--- config.mk ---
export PLATFORM = asap7
export DESIGN_NAME = sb_inst_queue
export DESIGN_NICKNAME = d
export VERILOG_FILES = /design/src/rtl/sb_inst_queue.sv
export SDC_FILE = /design/constraint.sdc
export NUM_CORES = 1
export LEC_CHECK = 0
export ABC_AREA = 1
export ABC_CLOCK_PERIOD_IN_PS = 360
export BUFFER_PORTS_ARGS = -buffer_cell BUFx2_ASAP7_75t_R
export CAP_MARGIN = 20
export CORE_MARGIN = 2
export CORE_UTILIZATION = 55
export CORNER = TC
export DETAILED_ROUTE_END_ITERATION = 16
export GPL_ROUTABILITY_DRIVEN = 0
export PLACE_DENSITY_LB_ADDON = 0.25
export RECOVER_POWER = 25
export SLEW_MARGIN = 5
export SYNTH_ARGS = -nofsm -noshare
export SYNTH_HDL_FRONTEND = slang
export SYNTH_SLANG_ARGS = --single-unit
--- constraint.sdc ---
# times in ps, capacitances in fF
create_clock -name clk -period 360 [get_ports clk]
set_clock_uncertainty 5 [all_clocks]
set_input_delay 72 -clock clk [delete_from_list [all_inputs] [get_ports clk]]
set_output_delay 72 -clock clk [all_outputs]
set_load 1 [all_outputs]
--- src/rtl/sb_inst_queue.sv ---
// sb_inst_queue: circular instruction FIFO between Fetch and Issue.
// Each accepted instruction is stamped with a monotonically increasing
// order number; flush empties the queue and rewinds the order counter.
// Optional same-cycle empty-queue bypass: define SB_IQ_BYPASS_EN.
module sb_inst_queue #(
   parameter int DEPTH   = 8,
   parameter int XLEN    = 32,
   parameter int ORDER_W = 64,
   parameter int CNT_W   = $clog2(DEPTH + 1)
) (
   input  logic               clk,
   input  logic               rst_n,
   input  logic               flush,
   input  logic [ORDER_W-1:0] flush_order,
   input  logic               enq_valid,
   output logic               enq_ready,
   input  logic [XLEN-1:0]    enq_inst,
   input  logic [XLEN-1:0]    enq_pc,
   output logic               deq_valid,
   input  logic               deq_ready,
   output logic [XLEN-1:0]    deq_inst,
   output logic [XLEN-1:0]    deq_pc,
   output logic [ORDER_W-1:0] deq_order,
   output logic [CNT_W-1:0]   count,
   output logic               full,
   output logic               empty
);

   localparam int IDX_W = $clog2(DEPTH);
   localparam int PTR_W = IDX_W + 1;

   // Pointer MSB is the wrap bit; the low bits index the storage.
   logic [PTR_W-1:0]   wr_ptr;
   logic [PTR_W-1:0]   rd_ptr;
   logic [ORDER_W-1:0] next_order;

   logic [XLEN-1:0]    inst_mem  [DEPTH];
   logic [XLEN-1:0]    pc_mem    [DEPTH];
   logic [ORDER_W-1:0] order_mem [DEPTH];

   logic [IDX_W-1:0]   wr_idx;
   logic [IDX_W-1:0]   rd_idx;
   logic               enq_fire;
   logic               deq_fire;
   logic               bypass;
   logic               bypass_take;
   logic               wr_en;
   logic               rd_en;

   assign wr_idx = wr_ptr[IDX_W-1:0];
   assign rd_idx = rd_ptr[IDX_W-1:0];

   assign full  = (wr_ptr[IDX_W] != rd_ptr[IDX_W]) && (wr_idx == rd_idx);
   assign empty = (wr_ptr == rd_ptr);

   // Ready depends only on registered state and flush, never on deq_ready,
   // so a dequeue from a full queue cannot open a same-cycle enqueue slot.
   assign enq_ready = !full && !flush;

`ifdef SB_IQ_BYPASS_EN
   // An empty queue forwards the incoming instruction straight to Issue.
   assign bypass = empty && enq_valid && !flush;
`else
   assign bypass = 1'b0;
`endif

   assign deq_valid = !empty || bypass;
   assign deq_inst  = bypass ? enq_inst   : inst_mem[rd_idx];
   assign deq_pc    = bypass ? enq_pc     : pc_mem[rd_idx];
   assign deq_order = bypass ? next_order : order_mem[rd_idx];

   assign enq_fire    = enq_valid && enq_ready;
   assign deq_fire    = deq_valid && deq_ready;
   // A bypassed instruction consumed in the same cycle never touches storage.
   assign bypass_take = bypass && deq_ready;
   assign wr_en       = enq_fire && !bypass_take;
   assign rd_en       = deq_fire && !bypass_take;

   // Pointer, occupancy and order-number control; reset beats flush beats handshakes.
   always_ff @(posedge clk) begin
      if (!rst_n) begin
         wr_ptr     <= '0;
         rd_ptr     <= '0;
         count      <= '0;
         next_order <= '0;
      end else if (flush) begin
         wr_ptr     <= '0;
         rd_ptr     <= '0;
         count      <= '0;
         next_order <= flush_order;
      end else begin
         if (enq_fire) begin
            next_order <= next_order + ORDER_W'(1);
         end
         if (wr_en) begin
            wr_ptr <= wr_ptr + PTR_W'(1);
         end
         if (rd_en) begin
            rd_ptr <= rd_ptr + PTR_W'(1);
         end
         case ({wr_en, rd_en})
            2'b10:   count <= count + CNT_W'(1);
            2'b01:   count <= count - CNT_W'(1);
            default: count <= count;
         endcase
      end
   end

   // Entry storage; contents are don't-care until written, so no reset.
   always_ff @(posedge clk) begin
      if (wr_en) begin
         inst_mem[wr_idx]  <= enq_inst;
         pc_mem[wr_idx]    <= enq_pc;
         order_mem[wr_idx] <= next_order;
      end
   end

endmodule
==> results of run 1 <==
[repair_timing]
item / in CTS / in global routing
pin swaps: 16 / 66
hold buffers: 277 / 1
endpoints found under the hold margin: 576 / 1
setup endpoints to repair: 260 / 822
cloned: 33 / 16
gates resized for setup: 174 / 93
setup buffers: 13 / 11
[stage by stage]
step / total power [mW] / utilization
final: 8.28 / 0.621
after global routing: 8.46 / 0.621
after global placement: 5.58 / 0.573
after floorplan: 5.34 / -
after detailed placement: 5.59 / 0.573
after CTS: 8.28 / 0.617
[kinds of logic after synthesis]
logic type,after synthesis
AOI/OAI and AO/OA,2486
buffers and inverters,696
and+or+nand+nor,1714
adders and majority gates,1
xor gates and xnor gates,16
DFF,1103
[cell usage after synthesis (3+ instances only)]
cell	n	area share
AO21x1	2321	0.27
DFFHQNx1	1103	0.43
NOR2x1	858	0.10
NAND2x1	463	0.054
BUFx2	430	0.042
OR3x1	281	0.033
INVx1	166	0.0096
AOI21x1	67	0.010
BUFx3	59	0.0069
AOI22x1	54	0.010
AND3x1	39	0.0045
AND2x2	30	0.0035
NAND3x1	25	0.0053
OAI21x1	25	0.0039
BUFx12f	22	0.0077
OA21x2	14	0.0019
XOR2x2	12	0.0026
BUFx6f	11	0.0021
NOR2x2	6	0.0012
OR4x1	5	0.00068
INVx2	4	0.00031
NOR3x1	4	0.00085
BUFx4f	3	0.00046
[power groups by stage]
| stage | clock network (mW) | registers (mW) | logic [mW] |
|---|---|---|---|
| global placement | 0 | 4.44 | 1.14 |
| floorplan | 0 | 4.40 | 0.938 |
| detailed placement | 0 | 4.44 | 1.15 |
| finish | 2.74 | 4.32 | 1.23 |
| global route | 2.84 | 4.33 | 1.28 |
| CTS | 2.74 | 4.33 | 1.22 |
[layout make-up]
| cell class | instances | area (sq um) |
|---|---|---|
| clock buffer | 93 | 24.4 |
| tap | 341 | 9.94 |
| clock inverter | 14 | 1.69 |
| fill | 7017 | 514 |
| multi-input combinational | 4217 | 379 |
| sequential | 1103 | 322 |
| timing repair buffer | 944 | 97.4 |
| inverter | 171 | 8.02 |
[registers in the layout, indices dropped and copies added, names as in the netlist, named ones only]
name	count
order_mem	512
wr_ptr	4
count	4
rd_ptr	4
pc_mem	256
inst_mem	256
next_order	64
[per-layer routing]
| metal | up-vias | share of wire |
|---|---|---|
| M1 | 21300 | - |
| M2 | 30400 | 0.37 |
| M3 | 3657 | 0.48 |
| M4 | 324 | 0.12 |
| M5 | 2 | 0.023 |
| M6 | 0 | 0.000052 |
| M7 | - | 0 |
[worst paths after layout]
check | start | end | slack (ps)
hold reg to reg | count[0]$_SDFFE_PP0P_ | count[0]$_SDFFE_PP0P_ | 56
setup reg to reg | rd_ptr[3]$_SDFFE_PP0P_ | order_mem[5][49]$_DFFE_PP_ | -62
setup / recovery | flop | deq_inst[28] | -115
hold / removal | enq_inst[15] | inst_mem[5][15]$_DFFE_PP_ | 7
[worst min-delay path, stage by stage]
cell and delay [ps]:
BUFx2 15, BUFx2 20, INVx1 10, OR3x1 16, NAND2x1 7
==> metrics.txt, run 1 <==
1st-iter DRT viols 1288; die height 41.0 um; Post-Syn Area 753 sq um; Internal 6.22 mW; Crit path max-delay family buffers and inverters; worst vdd rail ir drop 6.52 mV; M4 Usage GRT 0.0254; global-route wire length before repair 28200 um; pin count of the biggest net entering global routing 81; violated checks negative setup slack; Post-Syn Instances 6016; post-route ant nets 0; DR vias/cell 8.09; Seq pwr share 0.522; Starting Density 0.555; Post-DP Area 778 sq um; I/O Buffers 268; Max clock buf depth 3; min cycle time layout 475 ps; Design Area, Final 842 sq um; adder-cell share of the synthesized area 0.000271; Rows 136; CP bufs+invs 5; status finished with violations; Ys Warns 1; Sw Share 0.249; setup TNS -37206 ps; CP max-delay cell DFFHQNx3; post-synthesis xor/xnor area fraction 0.00345; CP Capture Type output port; Clock H-tree levels 2; wire per inst 2.79 um; most frequent cells in the layout 2321 x AO21x1, 1100 x DFFHQNx1, 860 x NOR2x1; M2 WL 7180 um; CP dominant cell by count AO21x1; commonest non-fill, non-tap cell in the layout AO21x1; worst-skew pair later-pin latency 112 ps; Antenna Cells 0; post-place setup slack -7.86 ps; clock power share 0.331; Area Overhead vs Synth 11.9%; clk root buf BUFx8; vias in the first global route 48900; CTS sink cnt 1103; Final Max Tran Viols 0; clock-pin transition on the worst setup and hold timing paths 20 ps; GRT Total Usage 0.130; Syn Nets 6150; Cell Chain, Critical Path BUFx12f -> BUFx6f -> BUFx16f -> BUFx12f -> AO21x1 -> AO21x1 -> AO21x1 -> NAND2x1 -> BUFx3; PwrDens 9840 nW/um^2; M3 wire len 9190 um; Switch Pwr 2.07 mW; Worst-Margin Slew 254 ps; I/O pin count 269; Nets 6630; Worst EP arrival 398 ps; CTS Buf Count 59; Setup Viol. Count Final 1049; fin worst setup slack -115 ps; Compound-Gate Fraction of Synth Area 0.297; syn avg cell area 0.125 sq um; final wirelength 19200 um; Hold Worst Slack 7.20 ps; Hold Path Class in -> reg; Worst path max stage delay 80 ps; Remaining DRCs 0; grt M3 use 0.265; largest fanout on the critical path 8; Cells after DPL 6425; dpl hpwl 12200 um; GR peak layer M2; Seq cells post-synth 1103; vias 55700; final non-filler cell total 6883; Crit path required time 283 ps; Most used DFF post-synth DFFHQNx1; routed wl M4 2390 um; reg2reg path depth 8; critical path type reg -> out; max_slew headroom 0.207; startpoint class of the critical path flop; RSZ-0062 raised after global routing yes; Comb pwr share 0.148; fraction of layout cells with a size suffix above 1 0.173; Die ar. 1680 sq um; crit share post-route 1.32; fmax 2100 MHz; Final Hold Vio Count 0; asr flop ratio synth 0; M2 global-route usage 0.325; static leakage 837 nW; grt total ovfl 0; Hold Crit Depth 5; Max-Cap Viols 0; sequential area share after synthesis 0.427; main combinational cell family by area after synthesis compound AO/OA/AOI/OAI gates; TritonCTS clock tree done; simple-gate share of the synthesized area 0.203; Crit path depth 9; first-pass detailed-route iteration total 5; DIE WIDTH 41.0 um; Synth cell types 33; Core ar. 1360 sq um
Note: power is estimated with default switching activity, not from simulation.
==> inputs of run 2 (changes only) <==
CELL_PAD_IN_SITES_DETAIL_PLACEMENT = 1   (was not set)
CELL_PAD_IN_SITES_GLOBAL_PLACEMENT = 1   (was not set)
CORE_UTILIZATION = 45   (was 55)
==> metrics.txt, run 2 (synthesis gave the netlist of run 1 again) <==
Crit path max-delay family buffers and inverters; Max-Cap Viols 0; Starting Density 0.455; Cells after DPL 6443; area of the multi-input gates 379 sq um; worst vdd rail ir drop 5.25 mV; die height 44.9 um; vias 56200; max_slew headroom 0.222; routed wl M4 1930 um; startpoint class of the critical path flop; setup TNS -42848 ps; top sig layer M5; fin worst setup slack -126 ps; CP dominant cell by count AO21x1; Clock H-tree levels 2; most frequent cells in the layout 2321 x AO21x1, 1100 x DFFHQNx1, 857 x NOR2x1; M3 wire len 10500 um; first-pass detailed-route iteration total 4; worst-skew pair later-pin latency 116 ps; Worst path max stage delay 73 ps; largest fanout on the critical path 18; Fillers 11100; wire per inst 3.03 um; Area Overhead vs Synth 13.3%; critical path type reg -> out; status finished with violations; min cycle time layout 486 ps; Max clock buf depth 3; dpl hpwl 13200 um; Rows 150; CP Capture Type output port; violated checks negative setup slack; Final Max Tran Viols 0; pin count of the biggest net entering global routing 80; Hold Worst Slack 7.14 ps; final wirelength 21100 um; fmax 2060 MHz; final non-filler cell total 6960; Antenna Cells 0; Hold Path Class in -> reg; grt total ovfl 0; Nets 6667; Final Hold Vio Count 0; static leakage 857 nW; Die ar. 2020 sq um; Worst-Margin Slew 249 ps; vias in the first global route 51700; PwrDens 10000 nW/um^2; CP bufs+invs 4; post-route ant nets 0; Remaining DRCs 0; Worst EP arrival 409 ps; I/O pin count 269; Largest register FFs 512; CTS sink cnt 1103; RSZ-0062 raised after global routing yes; Setup Viol. Count Final 1165; Cell Chain, Critical Path BUFx6f -> BUFx12f -> BUFx6f -> AO21x1 -> AO21x1 -> AO21x1 -> NAND2x1 -> BUFx3; CTS Buf Count 61; CP max-delay cell DFFHQNx3; crit share post-route 1.35; 1st-iter DRT viols 1163; PnR Total Power 8.53 mW; DR vias/cell 8.07; TritonCTS clock tree done; Top reg by flops order_mem; DIE WIDTH 44.9 um; Crit path required time 283 ps; top flop regs order_mem: 512 flops, inst_mem: 256 flops, pc_mem: 256 flops; M2 WL 8320 um; clk root buf BUFx8; commonest non-fill, non-tap cell in the layout AO21x1; clock-pin transition on the worst setup and hold timing paths 24 ps; fraction of layout cells with a size suffix above 1 0.178; I/O Buffers 268; register area 322 sq um; Core ar. 1650 sq um; GRT Total Usage 0.119; global-route wire length before repair 30700 um
==> run 2: cell types whose count changed in the layout (fill, tap and decap cells not counted), moves of 4 or more <==
cell / change
BUFx2: +42
BUFx24: +5
BUFx16f: +5
BUFx4f: -4
BUFx4: +4
BUFx12f: +17
BUFx3: -25
==> run 2: cell type report <==
class / count / area share
Timing Repair Buffer: 977 / 0.122
Clock buffer: 103 / 0.0320
Tap cell: 376 / 0.0129
Sequential cell: 1103 / 0.377
Timing Repair inverter: 2 / 0.000513
Multi-Input combinational cell: 4217 / 0.445
Clock inverter: 11 / 0.00185
Inverter: 171 / 0.00952
==> run 2: path summary, 6_finish.rpt <==
| path | startpoint | end | slack, ps | cells past startpoint |
|---|---|---|---|---|
| worst max register to register | wr_ptr[0]$_SDFFE_PP0P_ | order_mem[7][37]$_DFFE_PP_ | -58 | 11 |
| worst min register to register | count[0]$_SDFFE_PP0P_ | count[0]$_SDFFE_PP0P_ | 56 | 2 |
| worst min-delay path | flush_order[0] | next_order[0]$_SDFFE_PN0P_ | 7 | 5 |
| worst max-delay path | flop | deq_order[29] | -126 | 8 |
==> run 2: per-stage QoR <==
stage               utilization  area (sq um)  setup WS, ps
floorplan                     -           753         -16.5
global placement          0.470           778         -13.8
detailed placement        0.470           778         -19.3
CTS                       0.512           847          -124
global route              0.516           853          -145
finish                    0.516           853          -126
==> run 2: routing by layer <==
metal	vias to the layer above	global-route usage
M7	-	0
M2	31700	0.285
M4	266	0.0229
M1	21300	-
M5	0	0.0130
M6	0	0
M3	2872	0.255
==> run 2: power by group <==
part | internal, mW | switching [mW] | total, mW
registers | 4.09 | 0.233 | 4.32
logic | 0.710 | 0.547 | 1.26
clock network | 1.60 | 1.35 | 2.96
==> run 2: what timing repair did <==
item	CTS	global route
cloned	37	14
pin swaps	46	26
setup buffers	22	8
hold buffers	322	0
gates resized for setup	222	73
setup endpoints to repair	456	1092
hold endpoints to repair	577	0
==> run 2: worst reg2reg max path, stage delays in order (launching register included) <==
cell	delay, ps
DFFHQNx1	64
XNOR2x1	29
NAND3x1	18
NOR2x2	17
NOR2x2	13
NAND2x1	44
BUFx2	50
NOR2x1	30
BUFx6f	32
BUFx10	38
NOR2x1	40
AO21x1	19
==> inputs of run 3 (changes only) <==
--- a/constraint.sdc
+++ b/constraint.sdc
@@ -4,3 +4,3 @@
 set_input_delay 72 -clock clk [delete_from_list [all_inputs] [get_ports clk]]
 set_output_delay 72 -clock clk [all_outputs]
-set_load 1 [all_outputs]
+set_load 5 [all_outputs]
==> metrics.txt, run 3 (synthesis gave the netlist of run 1 again) <==
status finished with violations; violated checks negative setup slack; Clock H-tree levels 3; min cycle time layout 500 ps; 1st-iter DRT viols 1123; Rows 150; setup TNS -35912 ps; Comb pwr share 0.163; clock-pin transition on the worst setup and hold timing paths 21 ps; CTS sink cnt 1103; wire per inst 3.07 um; largest fanout on the critical path 63; clk root buf BUFx8; dpl hpwl 13400 um; Hold Worst Slack 6.39 ps; Remaining DRCs 0; TritonCTS clock tree done; Final Hold Vio Count 0; PnR Total Power 8.49 mW; GRT Total Usage 0.120; Worst EP arrival 423 ps; Top reg by flops order_mem; pin count of the biggest net entering global routing 66; static leakage 887 nW; Core ar. 1650 sq um; DIE WIDTH 44.9 um; fin worst setup slack -140 ps; Area Overhead vs Synth 14.8%; critical path type reg -> out; clock power share 0.325; Starting Density 0.455; Post-DP Area 794 sq um; I/O pin count 269; post-route ant nets 0; vias 56400; fraction of layout cells with a size suffix above 1 0.203; die height 44.9 um; Setup Viol. Count Final 1094; CTS Buf Count 66; crit share post-route 1.39; startpoint class of the critical path flop; Largest register FFs 512; Switch Pwr 2.24 mW; Die ar. 2020 sq um; Antenna Cells 0; first-pass detailed-route iteration total 5; RSZ-0062 raised after global routing yes; Worst-Margin Slew 277 ps; Design Area, Final 864 sq um; Crit path required time 283 ps; grt total ovfl 0; Fillers 11100; Final Max Tran Viols 0; commonest non-fill, non-tap cell in the layout AO21x1; max_slew headroom 0.134; top flop regs order_mem: 512 flops, inst_mem: 256 flops, pc_mem: 256 flops; Sw Share 0.264; worst vdd rail ir drop 3.59 mV; most frequent cells in the layout 2321 x AO21x1, 1100 x DFFHQNx1, 639 x NOR2x1; Hold Path Class in -> reg; PwrDens 9830 nW/um^2; Internal 6.25 mW; DR vias/cell 8.19; Max-Cap Viols 0; Seq pwr share 0.512; I/O Buffers 268; worst-skew pair later-pin latency 106 ps; global-route wire length before repair 30800 um; Nets 6597; fmax 2000 MHz; final wirelength 21200 um; vias in the first global route 52000; Max clock buf depth 3; CP Capture Type output port
run 3: cell types whose count changed in the layout (fill, tap and decap cells not counted), moves of 7 or more:
cell / previous run / this run
NOR2x1: 857 / 639
NOR2x2: 7 / 225
BUFx2: 530 / 361
BUFx3: 206 / 267
BUFx6f: 134 / 148
BUFx8: 6 / 13
run 3: layer usage:
layer  routed length [um]  GRT usage  vias up
M1                      -          -    21200
M2                   8400      0.286    32100
M3                  10700      0.259     2787
M4                   1750     0.0198      307
M5                    349     0.0152        0
M6                      0          0        0
M7                      0          0        -
run 3: final cells by class:
type / instances / area, sq um / share of cell area
multi-input combinational: 4217 / 392 / 0.454
timing repair inverter: 3 / 0.306 / 0.000354
tap: 376 / 11.0 / 0.0127
sequential: 1103 / 322 / 0.372
inverter: 171 / 8.14 / 0.00942
clock inverter: 14 / 1.52 / 0.00176
timing repair buffer: 901 / 104 / 0.121
clock buffer: 102 / 24.6 / 0.0284
run 3: path summary, 6_finish.rpt:
check | from | endpoint | slack, ps | cells past startpoint
hold / removal | flush_order[27] | next_order[27]$_SDFFE_PN0P_ | 6 | 4
setup reg to reg | rd_ptr[2]$_SDFFE_PP0P_ | inst_mem[1][17]$_DFFE_PP_ | -49 | 10
setup / recovery | flop | deq_order[41] | -140 | 4
hold reg to reg | count[0]$_SDFFE_PP0P_ | count[0]$_SDFFE_PP0P_ | 56 | 2
run 3: power groups by stage:
stage	registers [mW]	clock network (mW)	logic, mW
final	4.35	2.76	1.38
after global routing	4.36	2.87	1.45
after CTS	4.35	2.77	1.39
after detailed placement	4.46	0	1.30
after global placement	4.46	0	1.29
after floorplan	4.42	0	1.08
run 3: worst max-delay path, cell delays in order (launching register included):
cell      delay (ps)
DFFHQNx3          86
BUFx24            39
AO21x1            56
NAND2x1           21
BUFx3             28
run 3: repair_timing:
item,CTS,global route
resized for setup,362,39
hold endpoints to repair,555,0
pin swaps,91,47
gates cloned,50,16
endpoints found under the setup margin,543,1100
hold buffers,204,0
setup buffers,36,7
run 3: metrics by stage:
| step | utilization | std cells | worst slack, ps |
|---|---|---|---|
| finish | 0.522 | 6887 | -140 |
| global route | 0.522 | 6887 | -153 |
| CTS | 0.521 | 6865 | -123 |
| detailed placement | 0.480 | 6460 | -20.8 |
| global placement | 0.480 | 6460 | -19.7 |
| floorplan | - | 6016 | -39.6 |
